==> config.mk <==
export PLATFORM = ihp-sg13g2
export DESIGN_NAME = adder_accum_ctrl_flat
export DESIGN_NICKNAME = d
export VERILOG_FILES = /design/src/rtl/adder_pkg.sv /design/src/rtl/adder_accum_ctrl_if.sv /design/src/rtl/adder_accum_ctrl.sv /design/src/flat_wrapper.sv
export SDC_FILE = /design/constraint.sdc
export NUM_CORES = 1
export LEC_CHECK = 0
export ABC_AREA = 1
export BUFFER_PORTS_ARGS = -buffer_cell sg13g2_buf_2
export CAP_MARGIN = 30
export CELL_PAD_IN_SITES_DETAIL_PLACEMENT = 0
export CELL_PAD_IN_SITES_GLOBAL_PLACEMENT = 1
export CORE_AREA = 17 17 116 119
export CTS_BUF_LIST = sg13g2_buf_8
export DETAILED_ROUTE_END_ITERATION = 8
export DIE_AREA = 0 0 133 136
export GPL_TIMING_DRIVEN = 0
export PLACE_DENSITY_LB_ADDON = 0.1
export SLEW_MARGIN = 25
export SYNTH_ARGS = -nofsm -noshare
export SYNTH_HDL_FRONTEND = slang
export SYNTH_SLANG_ARGS = --single-unit
==> constraint.sdc <==
create_clock -name clk -period 2.2 [get_ports clk]
set_input_delay 0.66 -clock clk [delete_from_list [all_inputs] [get_ports clk]]
set_output_delay 0.66 -clock clk [all_outputs]
set_load 0.05 [all_outputs]
==> src/rtl/adder_pkg.sv <==
// Shared types and widths for the accumulator stage and its prefix adder.
package adder_pkg;

    localparam int unsigned ADD_W     = 16;
    localparam int unsigned CNT_W_DEF = 8;

    typedef enum logic [1:0] {
        IDLE  = 2'd0,
        ACCUM = 2'd1,
        DONE  = 2'd2
    } acc_state_t;

endpackage

==> src/rtl/adder_accum_ctrl_if.sv <==
// Operand stream, result stream and control for the accumulator stage.
interface adder_accum_ctrl_if
    import adder_pkg::*;
#(
    parameter int unsigned WIDTH = ADD_W,
    parameter int unsigned CNT_W = CNT_W_DEF
);

    logic             start;
    logic [CNT_W-1:0] len;
    logic             in_valid;
    logic [WIDTH-1:0] in_data;
    logic             in_ready;
    logic             out_valid;
    logic [WIDTH-1:0] out_sum;
    logic             out_ovf;
    logic [CNT_W-1:0] out_count;
    logic             out_ready;
    logic             busy;

    modport master (
        output start, len, in_valid, in_data, out_ready,
        input  in_ready, out_valid, out_sum, out_ovf, out_count, busy
    );

    modport slave (
        input  start, len, in_valid, in_data, out_ready,
        output in_ready, out_valid, out_sum, out_ovf, out_count, busy
    );

endinterface

==> src/rtl/adder_accum_ctrl.sv <==
// Accumulates a stream of len operands through an external adder and
// returns the wrapped sum, sticky carry flag and operand count.
module adder_accum_ctrl
    import adder_pkg::*;
#(
    parameter int unsigned WIDTH = ADD_W,
    parameter int unsigned CNT_W = CNT_W_DEF
)(
    input  logic                clk,
    input  logic                rst_n,
    adder_accum_ctrl_if.slave   bus,
    output logic [WIDTH-1:0]    adder_a,
    output logic [WIDTH-1:0]    adder_b,
    input  logic [WIDTH-1:0]    adder_sum,
    input  logic                adder_cout
);

    acc_state_t       state;
    acc_state_t       state_n;
    logic [WIDTH-1:0] acc;
    logic [WIDTH-1:0] acc_n;
    logic             ovf;
    logic             ovf_n;
    logic [CNT_W-1:0] cnt;
    logic [CNT_W-1:0] cnt_n;
    logic [CNT_W-1:0] cnt_inc;
    logic [CNT_W-1:0] len_q;
    logic [CNT_W-1:0] len_n;
    logic             in_ready;
    logic             out_valid;
    logic             busy;

    assign cnt_inc = cnt + CNT_W'(1);

    // Next state and datapath updates
    always_comb begin
        state_n = state;
        acc_n   = acc;
        ovf_n   = ovf;
        cnt_n   = cnt;
        len_n   = len_q;
        case (state)
            IDLE: begin
                if (bus.start) begin
                    acc_n   = '0;
                    ovf_n   = 1'b0;
                    cnt_n   = '0;
                    len_n   = bus.len;
                    state_n = (bus.len != '0) ? ACCUM : DONE;
                end
            end
            ACCUM: begin
                if (bus.in_valid) begin
                    acc_n = adder_sum;
                    ovf_n = ovf | adder_cout;
                    cnt_n = cnt_inc;
                    if (cnt_inc == len_q) begin
                        state_n = DONE;
                    end
                end
            end
            DONE: begin
                if (bus.out_ready) begin
                    state_n = IDLE;
                end
            end
            default: state_n = IDLE;
        endcase
    end

    // Handshake flags are registered from the next state so they align with it
    always_ff @(posedge clk or negedge rst_n) begin
        if (!rst_n) begin
            state     <= IDLE;
            acc       <= '0;
            ovf       <= 1'b0;
            cnt       <= '0;
            len_q     <= '0;
            in_ready  <= 1'b0;
            out_valid <= 1'b0;
            busy      <= 1'b0;
        end else begin
            state     <= state_n;
            acc       <= acc_n;
            ovf       <= ovf_n;
            cnt       <= cnt_n;
            len_q     <= len_n;
            in_ready  <= (state_n == ACCUM);
            out_valid <= (state_n == DONE);
            busy      <= (state_n != IDLE);
        end
    end

    assign bus.in_ready  = in_ready;
    assign bus.out_valid = out_valid;
    assign bus.busy      = busy;
    assign bus.out_sum   = acc;
    assign bus.out_ovf   = ovf;
    assign bus.out_count = cnt;
    assign adder_a       = acc;
    assign adder_b       = bus.in_data;

endmodule

==> src/flat_wrapper.sv <==
// flat-port wrapper written by rule: the top's interface ports become plain ports
module adder_accum_ctrl_flat import adder_pkg::*;
#(
    parameter int unsigned WIDTH = ADD_W,
    parameter int unsigned CNT_W = CNT_W_DEF
)
  (clk, rst_n, adder_a, adder_b, adder_sum, adder_cout, bus_start, bus_len, bus_in_valid, bus_in_data, bus_out_ready, bus_in_ready, bus_out_valid, bus_out_sum, bus_out_ovf, bus_out_count, bus_busy);
  adder_accum_ctrl_if #(.WIDTH(WIDTH), .CNT_W(CNT_W)) bus_i ();
  input  logic clk;
  input  logic rst_n;
  output logic [WIDTH-1:0] adder_a;
  output logic [WIDTH-1:0] adder_b;
  input  logic [WIDTH-1:0] adder_sum;
  input  logic adder_cout;
  input wire logic [$bits(bus_i.start)-1:0] bus_start;
  input wire logic [$bits(bus_i.len)-1:0] bus_len;
  input wire logic [$bits(bus_i.in_valid)-1:0] bus_in_valid;
  input wire logic [$bits(bus_i.in_data)-1:0] bus_in_data;
  input wire logic [$bits(bus_i.out_ready)-1:0] bus_out_ready;
  output wire logic [$bits(bus_i.in_ready)-1:0] bus_in_ready;
  output wire logic [$bits(bus_i.out_valid)-1:0] bus_out_valid;
  output wire logic [$bits(bus_i.out_sum)-1:0] bus_out_sum;
  output wire logic [$bits(bus_i.out_ovf)-1:0] bus_out_ovf;
  output wire logic [$bits(bus_i.out_count)-1:0] bus_out_count;
  output wire logic [$bits(bus_i.busy)-1:0] bus_busy;
  assign bus_i.start = bus_start;
  assign bus_i.len = bus_len;
  assign bus_i.in_valid = bus_in_valid;
  assign bus_i.in_data = bus_in_data;
  assign bus_i.out_ready = bus_out_ready;
  assign bus_in_ready = bus_i.in_ready;
  assign bus_out_valid = bus_i.out_valid;
  assign bus_out_sum = bus_i.out_sum;
  assign bus_out_ovf = bus_i.out_ovf;
  assign bus_out_count = bus_i.out_count;
  assign bus_busy = bus_i.busy;
  adder_accum_ctrl #(.WIDTH(WIDTH), .CNT_W(CNT_W)) u_core (.clk(clk), .rst_n(rst_n), .bus(bus_i), .adder_a(adder_a), .adder_b(adder_b), .adder_sum(adder_sum), .adder_cout(adder_cout));
endmodule
# == After elaboration in Yosys (flattened, before gate mapping) ==
# Index checks and enable logic that the tools add are counted.
# totals
out_inout_bits,60
input_bits,46
ff_bits,38
wordCells,38
# op_classes
n_eq_ne,7
add_sub_neg,1
bitwise,1
reduce_logical,6
mux,15
# ops
cell,n
16-bit two-way mux,2
16-bit one-hot mux with 2 select lines,1
8-bit two-way mux,2
8-bit one-hot mux with 2 select lines,1
2-bit two-way mux,5
"8-bit by 1-bit adder with 8-bit output, second input constant",1
8-bit == test,1
8-bit nonzero test,1
2-bit one-hot mux with 3 select lines,1
"2-bit by 1-bit == test with 1-bit output, second input constant",2
"2-bit == test, second input constant",2
"2-bit inequality test, second input constant",2
2-bit nonzero test,2
3-bit AND reduction,1
2-bit logical NOT,1
1-bit two-way mux,2
1-bit one-hot mux with 2 select lines,1
2-bit AND reduction,1
1-bit bitwise OR,1

# == Depth between registers and ports, before layout ==
# Gate-level depths: netlist of the first run.
# depth
ltp_word,6
mapped_depth,14

# == Worst setup path before layout of the first run ==
# Ideal clock, no wire load.
# synth_path
path_type,in2reg
start,input bus_start
end,"register u_core.acc[10], in the netlist u_core.adder_a[10]"
arrival_ns,1.437
setup_slack_ns,0.632
required_time_ns,2.070
path_buffers,2
setup_time_ns,0.130
cell_stages,7
path_cell_list,nand3_1 buf_1 inv_1 nor2_1 inv_1 buf_1 o21ai_1
# synth_via
elab_chain_len,2
# synth_lines
element,line_no,rtl
start: declaration,flat_wrapper.sv:15,input wire logic [$bits(bus_i.start)-1:0] bus_start;
2-bit inequality test (no source line),-,
3-bit AND reduction (no source line),-,
end signal: assignment,adder_accum_ctrl.sv:84,acc <= acc_n;
end: declaration,adder_accum_ctrl.sv:20,logic [WIDTH-1:0] acc;
# No other way between the ends.
# A chain may end at the register's enable or synchronous reset.

# == Worst setup path after layout of the first run ==
# layout_path
start,input bus_start
end,"register u_core.acc[14], in the netlist u_core.adder_a[14]"
# Same word-level chain as after synthesis.

==> results of run 1 <==
[cells in the final DEF (no fill, tap or decap), drive strengths merged, types with 2 or more instances in the layout]
cell    instances
nand2b          3
nand4           3
dfrbpq         36
nand2          52
xnor2           4
buf           150
nor2b           2
nor3            2
o21ai          28
nor2           14
nand3          35
inv            43
a21oi           6
[power groups by stage]
| stage | logic (W) | registers, W | clock network [W] |
|---|---|---|---|
| 2_1_floorplan | 0.000768 | 0.00169 | 0 |
| 6_report | 0.00151 | 0.00138 | 0.000486 |
| 4_1_cts | 0.00154 | 0.00138 | 0.000500 |
| 5_1_grt | 0.00165 | 0.00141 | 0.000530 |
| 3_3_place_gp | 0.00150 | 0.00138 | 0 |
| 3_5_place_dp | 0.00153 | 0.00139 | 0 |
[cell usage after synthesis (all sizes together), types with 2 or more instances]
cell type / n / share of area, %
inv: 39 / 5.9
nand2: 52 / 11
dfrbpq: 36 / 49
nand2b: 3 / 0.75
nand4: 3 / 0.90
o21ai: 28 / 7.0
nor3: 2 / 0.50
buf: 39 / 8.4
nor2b: 2 / 0.50
nor2: 14 / 3.1
xnor2: 4 / 1.6
nand3: 35 / 8.8
a21oi: 6 / 1.5
[registers in the layout (all words and copies together), names as in the netlist]
signal                flops
u_core.adder_a           16
u_core.bus.out_count      8
u_core.len_q              8
u_core.bus.busy           1
u_core.bus.out_ovf        1
u_core.bus.out_valid      1
u_core.state              1
[metal layers]
| metal | vias to the layer above | global-route usage [%] |
|---|---|---|
| Metal3 | 8 | 11.3 |
| Metal4 | 0 | 0 |
| Metal1 | 1072 | - |
| Metal5 | - | 0 |
| Metal2 | 774 | 16.6 |
[metrics by stage]
stage / util (%) / hold WS [ns] / instances / setup slack (ns) / power [W]
global route: 49.1 / 0.296 / 381 / 0.0284 / 0.00359
floorplan: - / 0.276 / 266 / 0.632 / 0.00246
finish: 49.1 / 0.278 / 381 / 0.224 / 0.00338
global placement: 45.7 / 0.275 / 355 / 0.137 / 0.00288
CTS: 49.1 / 0.282 / 381 / 0.167 / 0.00342
detailed placement: 46.7 / 0.274 / 368 / 0.00441 / 0.00292
[layout make-up]
type	count	share of cell area, %
sequential	36	37.1
multi-input combinational	152	28.1
timing repair buffer	102	19.0
buffer	39	6.38
clock buffer	9	4.47
inverter	39	4.47
clock inverter	4	0.459
[worst reg2reg max path, stage delays in order (launching register included)]
cell and delay, ns:
dfrbpq_1 0.18, inv_1 0.06, nor2_2 0.05, buf_1 0.16
nand2_2 0.06, buf_1 0.20, inv_1 0.08, nor2_1 0.31
inv_1 0.22, buf_1 0.14, buf_1 0.15, o21ai_1 0.13
[how the worst max path moves through the flow]
stage	cells after the start	endpoint	startpoint	slack, ns
global route	10	u_core.adder_a[1]	bus_start	0.03
CTS	10	u_core.adder_a[14]	bus_start	0.17
finish	10	u_core.adder_a[14]	bus_start	0.22
floorplan	7	u_core.adder_a[10]	bus_start	0.63
global placement	8	u_core.adder_a[14]	bus_start	0.14
detailed placement	10	u_core.adder_a[14]	bus_start	0.004
[logic make-up after synthesis]
family | after synthesis
AOI/OAI and AO/OA | 35
xor gates and xnor gates | 5
buffers and inverters | 78
and+or+nand+nor | 112
DFF | 36
==> metrics.txt, run 1 <==
Setup TNS=0 ns; dpl hpwl=7160 µm; #FFs+latches synth=36; Starting Density=37.4%; mux contribution to synthesized area=0%; CP Capture Type=register; first drt pass iteration count=6; Tapcell Cnt=0; design area=0.00475 mm²; Clock transition at path regs=about 0.030 ns; Metal4 wire len=between 40 and 50 µm; family with the most delay on the worst path=buffers and inverters; CORE AREA=0.00967 mm²; first-pass GRT wire length=13,300 µm; Routed Metal2 length=between 4000 and 5000 µm; CP max stage cell=nor2_1; Rel. slew slack=roughly 85%; Final Skew=0.00149 ns; Synth cell types=20; initial antenna violation count=0; cts bufs inserted=9; nets=425; TritonCTS Sinks=36; Mapped Nets=312; DR WL Metal3=4050 µm; P_int=0.00203 W; PwrDens=between 700 and 800 mW/mm²; Post-CTS Hold Buffers=0; Worst Tran Pin Value=between 0.3 and 0.4 ns; Slew Limit Fails=0; clock buffer depth=2; CTS tree=done; DR vias/cell=4.87; Most used DFF post-synth=dfrbpq_1; Fillers=608; die area=0.0181 mm²; CP Max Fanout=8; overall routing resource usage=6.80%; end point of the worst hold path=u_core.bus.out_ovf; Compound-Gate Fraction of Synth Area=8.89%; PostCTS Resize Cnt=0; fraction of synthesized cell area in xor and xnor cells=under 10%; DRT Wirelength=8620 µm; Simple-Gate Fraction of Synth Area=a little over a quarter; Ant. Diodes=0; max incr delay on CP=0.31 ns; chip width=133 µm; mean post-synth cell area=13.6 µm²; Final Hold Fails=0; final setup vio count=0; Clk Latency, worst-skew pair=0.17 ns; Reg2Reg Launch Point=u_core.state[0]; reg2reg path depth=11; Startpoint Class=primary input; Clock Power Share=14.4%; Crit Reg-Reg Endpoint=u_core.adder_a[14]; vias in the first global route=roughly 2,000; Storage cell area=~0.0018 mm²; root buf cell=buf_8; critical path's most frequent cell=buf_1; Peak supply drop=9.44 mV; GPL Wtd Cong=0.532; Max-cap violations=0; total gr overflow=0; number of buffer and inverter stages on the critical path=7; arrival time worst endpoint=between 2 and 2.5 ns; pin count of the biggest net entering global routing=9; Vias=1,854; max-fanout violation count=0; critical path type=primary input to register; Residual DRC=0; Leakage=329 nW; Routed WL per cell=22.6 µm; f_max=between 0.5 and 0.6 GHz; I/O Pins=106; reg2reg setup slack=0.34 ns; Yosys warning total=1; sw frac=between 30% and 40%; Syn-to-layout area delta=31.4%; CP required=2.23 ns; row count=26; Die H=136 µm; sequential-to-total area share from yosys stat=48.8%; largest family of logic cells by synthesized area=simple AND/OR/NAND/NOR gates; HP Start=u_core.bus.out_ovf; H-tree Lvls=3; port bufs=slightly below 90; dpl cell area=about 0.0045 mm²; area used by multi-input combinational logic=approximately 0.0013 mm²; sw power=between 0.001 and 0.0015 W; Setup Fix Bufs, Post-CTS=0; Final Cycle Share=89.8%; min cycle time layout=1.98 ns; Flop pwr share=40.8%; Logic pwr share=44.8%; Mapped Cells=266; status=finished, final reports clean; hold path depth=2; uppermost layer routed=Metal4; DRT iter0 DRCs=90; unrepaired setup endpoints after global routing=no; Hold Crit Class=register to register; Post-DRT Antenna Nets=0; CP Cell Sequence=buf_2, nand3_1, buf_1, buf_1, inv_1, nor2_1, inv_1, buf_1, buf_1, o21ai_1; area of the mapped netlist=0.00361 mm²; fraction of layout cells with a size suffix above 1=29.1%
Note: power is estimated with default switching activity, not from simulation.
==> run 2: changes to the inputs <==
- GPL_TIMING_DRIVEN: 0 -> not set
==> metrics.txt, run 2 (same netlist as run 1, synthesis figures left out) <==
Post-DRT Antenna Nets=0; DRT iter0 DRCs=64; Leakage=350 nW; Clock transition at path regs=0.03 ns; CP required=2.24 ns; H-tree Lvls=3; design area=0.00433 mm²; Clk Latency, worst-skew pair=0.17 ns; critical path type=register to register; chip width=133 µm; critical path's most frequent cell=nand2_1; I/O Pins=106; Vias=1,731; Final Skew=0.00108 ns; nets=374; row count=26; CP Capture Type=register; Fillers=between 600 and 700; TritonCTS Sinks=36; min cycle time layout=approximately 1.5 ns; max-fanout violation count=0; Setup TNS=0 ns; final setup vio count=0; Rel. slew slack=90.8%; Residual DRC=0; Die H=136 µm; cts bufs inserted=9; WHS=0.278 ns; vias in the first global route=roughly 1,900; first drt pass iteration count=4; Starting Density=a little under two fifths; Tapcell Cnt=0; Ant. Diodes=0; PwrDens=around 750 mW/mm²; f_max=~0.67 GHz; sw power=0.00130 W; overall routing resource usage=5.91%; CP max stage cell=dfrbpq_1; final worst setup slack=0.705 ns; first-pass GRT wire length=11,400 µm; Syn-to-layout area delta=19.8%; Worst Tran Pin Value=between 0.2 and 0.25 ns; port bufs=73; max incr delay on CP=0.21 ns; Final Cycle Share=67.9%; sw frac=39.9%; Setup Fix Bufs, Post-CTS=0; DRT Wirelength=7530 µm; GPL Wtd Cong=0.487; arrival time worst endpoint=roughly 1.5 ns; PostCTS Resize Cnt=0; Post-Place Worst Slack=0.551 ns; root buf cell=buf_8; Routed WL per cell=22.8 µm; number of buffer and inverter stages on the critical path=1; CTS tree=done; unrepaired setup endpoints after global routing=no; family with the most delay on the worst path=simple AND/OR/NAND/NOR gates; dpl hpwl=between 6000 and 7000 µm; CP Cell Sequence=buf_1, nand2_1, nand2b_1, nand2_1, nand2_1, nand2_1, nor2_1, nand2_1, nor2_1, nand2_1, nor2_1, nand3_1, nand2_1, nand3_1; CORE AREA=0.00967 mm²; clock buffer depth=2; CP Max Fanout=6; total gr overflow=0; Final Hold Fails=0; commonest non-fill, non-tap cell in the layout=buf_2; DR vias/cell=5.25; Hold Crit Class=register to register; fraction of layout cells with a size suffix above 1=27.9%; Max-cap violations=0; pin count of the biggest net entering global routing=9; die area=between 0.015 and 0.02 mm²; Startpoint Class=register; Post-CTS Hold Buffers=0; Flop pwr share=42.5%; Clock Power Share=15.1%; Peak supply drop=5.90 mV; Slew Limit Fails=0; status=finished, final reports clean; initial antenna violation count=0; max reg flops=16; most frequent cells in the layout=buf_2, nand2_1, inv_1, dfrbpq_1, nand3_1; Logic pwr share=between 40% and 50%; dpl cell area=around 0.004 mm²; Pwr Total=0.00325 W; P_int=0.00195 W
==> run 2: cell count changes in the layout (fill, tap and decap cells not counted) <==
cell	previous run	this run
buf_1	49	17
buf_2	91	73
buf_8	10	9
==> run 2: final timing paths <==
kind	slack [ns]	startpoint	cells after the start	endpoint
max	0.71	u_core.bus.out_count[0]	14	u_core.bus.busy
min	0.28	u_core.bus.out_ovf	2	u_core.bus.out_ovf
max reg2reg	0.71	u_core.bus.out_count[0]	14	u_core.bus.busy
min reg2reg	0.28	u_core.bus.out_ovf	2	u_core.bus.out_ovf
max in group asynchronous	1.05	rst_n	3	u_core.len_q[4]
min in group asynchronous	0.74	rst_n	1	u_core.len_q[1]
==> run 2: worst min-delay path: stages, from the launching register on <==
cell      delay [ns]
dfrbpq_1        0.17
a21oi_1         0.04
nor2_1          0.03
==> run 2: power groups by stage <==
stage	clock (W)	combinational, W	sequential (W)
final	0.000493	0.00138	0.00138
after global routing	0.000536	0.00149	0.00142
after CTS	0.000505	0.00140	0.00139
after detailed placement	0	0.00139	0.00139
after global placement	0	0.00140	0.00139
after floorplan	0	0.000768	0.00169
==> run 2: final cells by class <==
cell class                      instances  area (µm²)  area share, %
Sequential cell                        36        1760           40.7
Clock buffer                            9         212           4.90
Clock inverter                          4        21.8          0.503
Inverter                               39         212           4.90
Timing Repair Buffer                   90         786           18.1
Multi-Input combinational cell        152        1330           30.8
==> run 2: stage by stage <==
stage,instances,util (%)
floorplan,266,-
CTS,330,44.8
detailed placement,317,42.3
global route,330,44.8
global placement,317,42.3
finish,330,44.8
==> run 2: routing by layer <==
layer	wire length, µm	GRT usage [%]
Metal3	3510	9.87
Metal5	0	0
Metal2	4010	14.3
Metal4	5	0.0536
==> run 3: changes to the inputs <==
- CORE_AREA: 17 17 116 119 -> 17 17 119 122
- DIE_AREA: 0 0 133 136 -> 0 0 136 139
- clock period: 2.2 -> 1.6 ns (I/O delays scaled with it)
==> metrics.txt, run 3 (same netlist as run 1, synthesis figures left out) <==
Clock transition at path regs=0.03 ns; Slew Limit Fails=0; critical path's most frequent cell=nand2_1; first-pass GRT wire length=about 12,000 µm; port bufs=73; Fillers=around 690; Reg2Reg Launch Point=u_core.bus.out_count[0]; hold path depth=2; max incr delay on CP=0.21 ns; min cycle time layout=approximately 1.4 ns; Worst Tran Pin Value=about 0.23 ns; Storage cell area=around 0.0018 mm²; clock buffer depth=2; CP Capture Type=register; final setup vio count=0; f_max=0.726 GHz; dpl hpwl=6320 µm; HP Start=u_core.bus.out_ovf; DRT iter0 DRCs=53; status=finished, final reports clean; total gr overflow=0; DR vias/cell=approximately 5.3; TritonCTS Sinks=36; post-layout util=42.1%; DRT Wirelength=7840 µm; Post-CTS Hold Buffers=0; fraction of layout cells with a size suffix above 1=28.9%; Routed WL per cell=23.6 µm; vias in the first global route=between 1,500 and 2,000; overall routing resource usage=5.83%; Max-cap violations=0; family with the most delay on the worst path=simple AND/OR/NAND/NOR gates; max reg flops=16; CP Cell Sequence=buf_2, nand2_2, nand2b_1, nand2_1, nand2_1, nand2_1, nor2_1, nand2_1, nor2_1, nand2_1, nor2_1, nand3_1, nand2_1, nand3_1; Setup TNS=0 ns; Syn-to-layout area delta=20.5%; CP required=1.64 ns; end point of the worst hold path=u_core.bus.out_ovf; Final Cycle Share=approximately 86%; die area=0.0189 mm²; Startpoint Class=register; arrival time worst endpoint=1.42 ns; row count=27; chip width=136 µm; Final Hold Fails=0; reg2reg setup slack=0.22 ns; nets=about 380; Rel. slew slack=90.8%; PwrDens=1030 mW/mm²; critical path type=register to register; CORE AREA=slightly above 0.01 mm²; Residual DRC=0; most frequent cells in the layout=buf_2, nand2_1, inv_1, nand3_1, dfrbpq_1; root buf cell=buf_8; GPL Wtd Cong=0.498; Final Skew=0.00376 ns; PostCTS Resize Cnt=0; Hold Crit Class=register to register; Vias=1,747; reg2reg path depth=14; initial antenna violation count=0; Post-DRT Antenna Nets=0; Starting Density=34.9%; pin count of the biggest net entering global routing=9; cts bufs inserted=9; CP Max Fanout=6; unrepaired setup endpoints after global routing=no; Setup Fix Bufs, Post-CTS=0; max-fanout violation count=0; I/O Pins=106; CP max stage cell=dfrbpq_1; Crit Reg-Reg Endpoint=u_core.bus.busy; Die H=139 µm; Ant. Diodes=0; first drt pass iteration count=4; Leakage=387 nW; CTS tree=done; area used by multi-input combinational logic=about 0.0013 mm²; Tapcell Cnt=0; H-tree Lvls=3; number of buffer and inverter stages on the critical path=1; commonest non-fill, non-tap cell in the layout=buf_2; Peak supply drop=5.04 mV; Clk Latency, worst-skew pair=0.17 ns
-- run 3: worst max-delay path by stage --
stage / from / end / slack (ns) / depth (start not counted)
6_report: u_core.bus.out_count[0] / u_core.bus.busy / 0.22 / 14
5_1_grt: u_core.bus.out_count[0] / u_core.bus.busy / 0.02 / 14
4_1_cts: u_core.bus.out_count[0] / u_core.bus.busy / 0.10 / 14
3_5_place_dp: u_core.bus.out_count[0] / u_core.bus.busy / 0.11 / 14
3_3_place_gp: u_core.bus.out_count[0] / u_core.bus.busy / 0.14 / 14
2_1_floorplan: u_core.bus.out_count[0] / u_core.bus.busy / 0.11 / 12
-- run 3: worst register-to-register path: stages, from the launching register on --
cell	delay, ns
dfrbpq_1	0.21
buf_2	0.14
nand2_2	0.08
nand2b_1	0.08
nand2_1	0.10
nand2_1	0.05
nand2_1	0.05
nor2_1	0.06
nand2_1	0.07
nor2_1	0.07
nand2_1	0.06
nor2_1	0.06
nand3_1	0.08
nand2_1	0.06
nand3_1	0.07
-- run 3: layout make-up --
class                           count  area share [%]
Clock inverter                      4           0.500
Sequential cell                    36            40.6
Multi-Input combinational cell    152            30.7
Clock buffer                        9            4.88
Inverter                           39            4.88
Timing Repair Buffer               92            18.5
-- run 3: per-stage QoR --
stage	instance area [µm²]	hold WS, ns	setup WS [ns]	instances	power [W]
floorplan	3610	0.276	0.115	266	0.00338
global placement	4110	0.279	0.141	319	0.00384
detailed placement	4110	0.279	0.113	319	0.00385
CTS	4350	0.288	0.102	332	0.00454
global route	4350	0.309	0.0177	332	0.00477
finish	4350	0.286	0.223	332	0.00450
-- run 3: power breakdown --
part	internal, W	switching [W]	total (W)
Combinational	0.000550	0.00136	0.00191
Clock	0.000420	0.000254	0.000674
Sequential	0.00173	0.000182	0.00191
-- run 3: per-layer routing --
metal / GRT usage, % / wire, µm / vias to the layer above
Metal5: 0 / 0 / -
Metal1: - / - / 974
Metal2: 14.6 / 4230 / 754
Metal3: 9.15 / 3520 / 19
Metal4: 0.0239 / 85 / 0
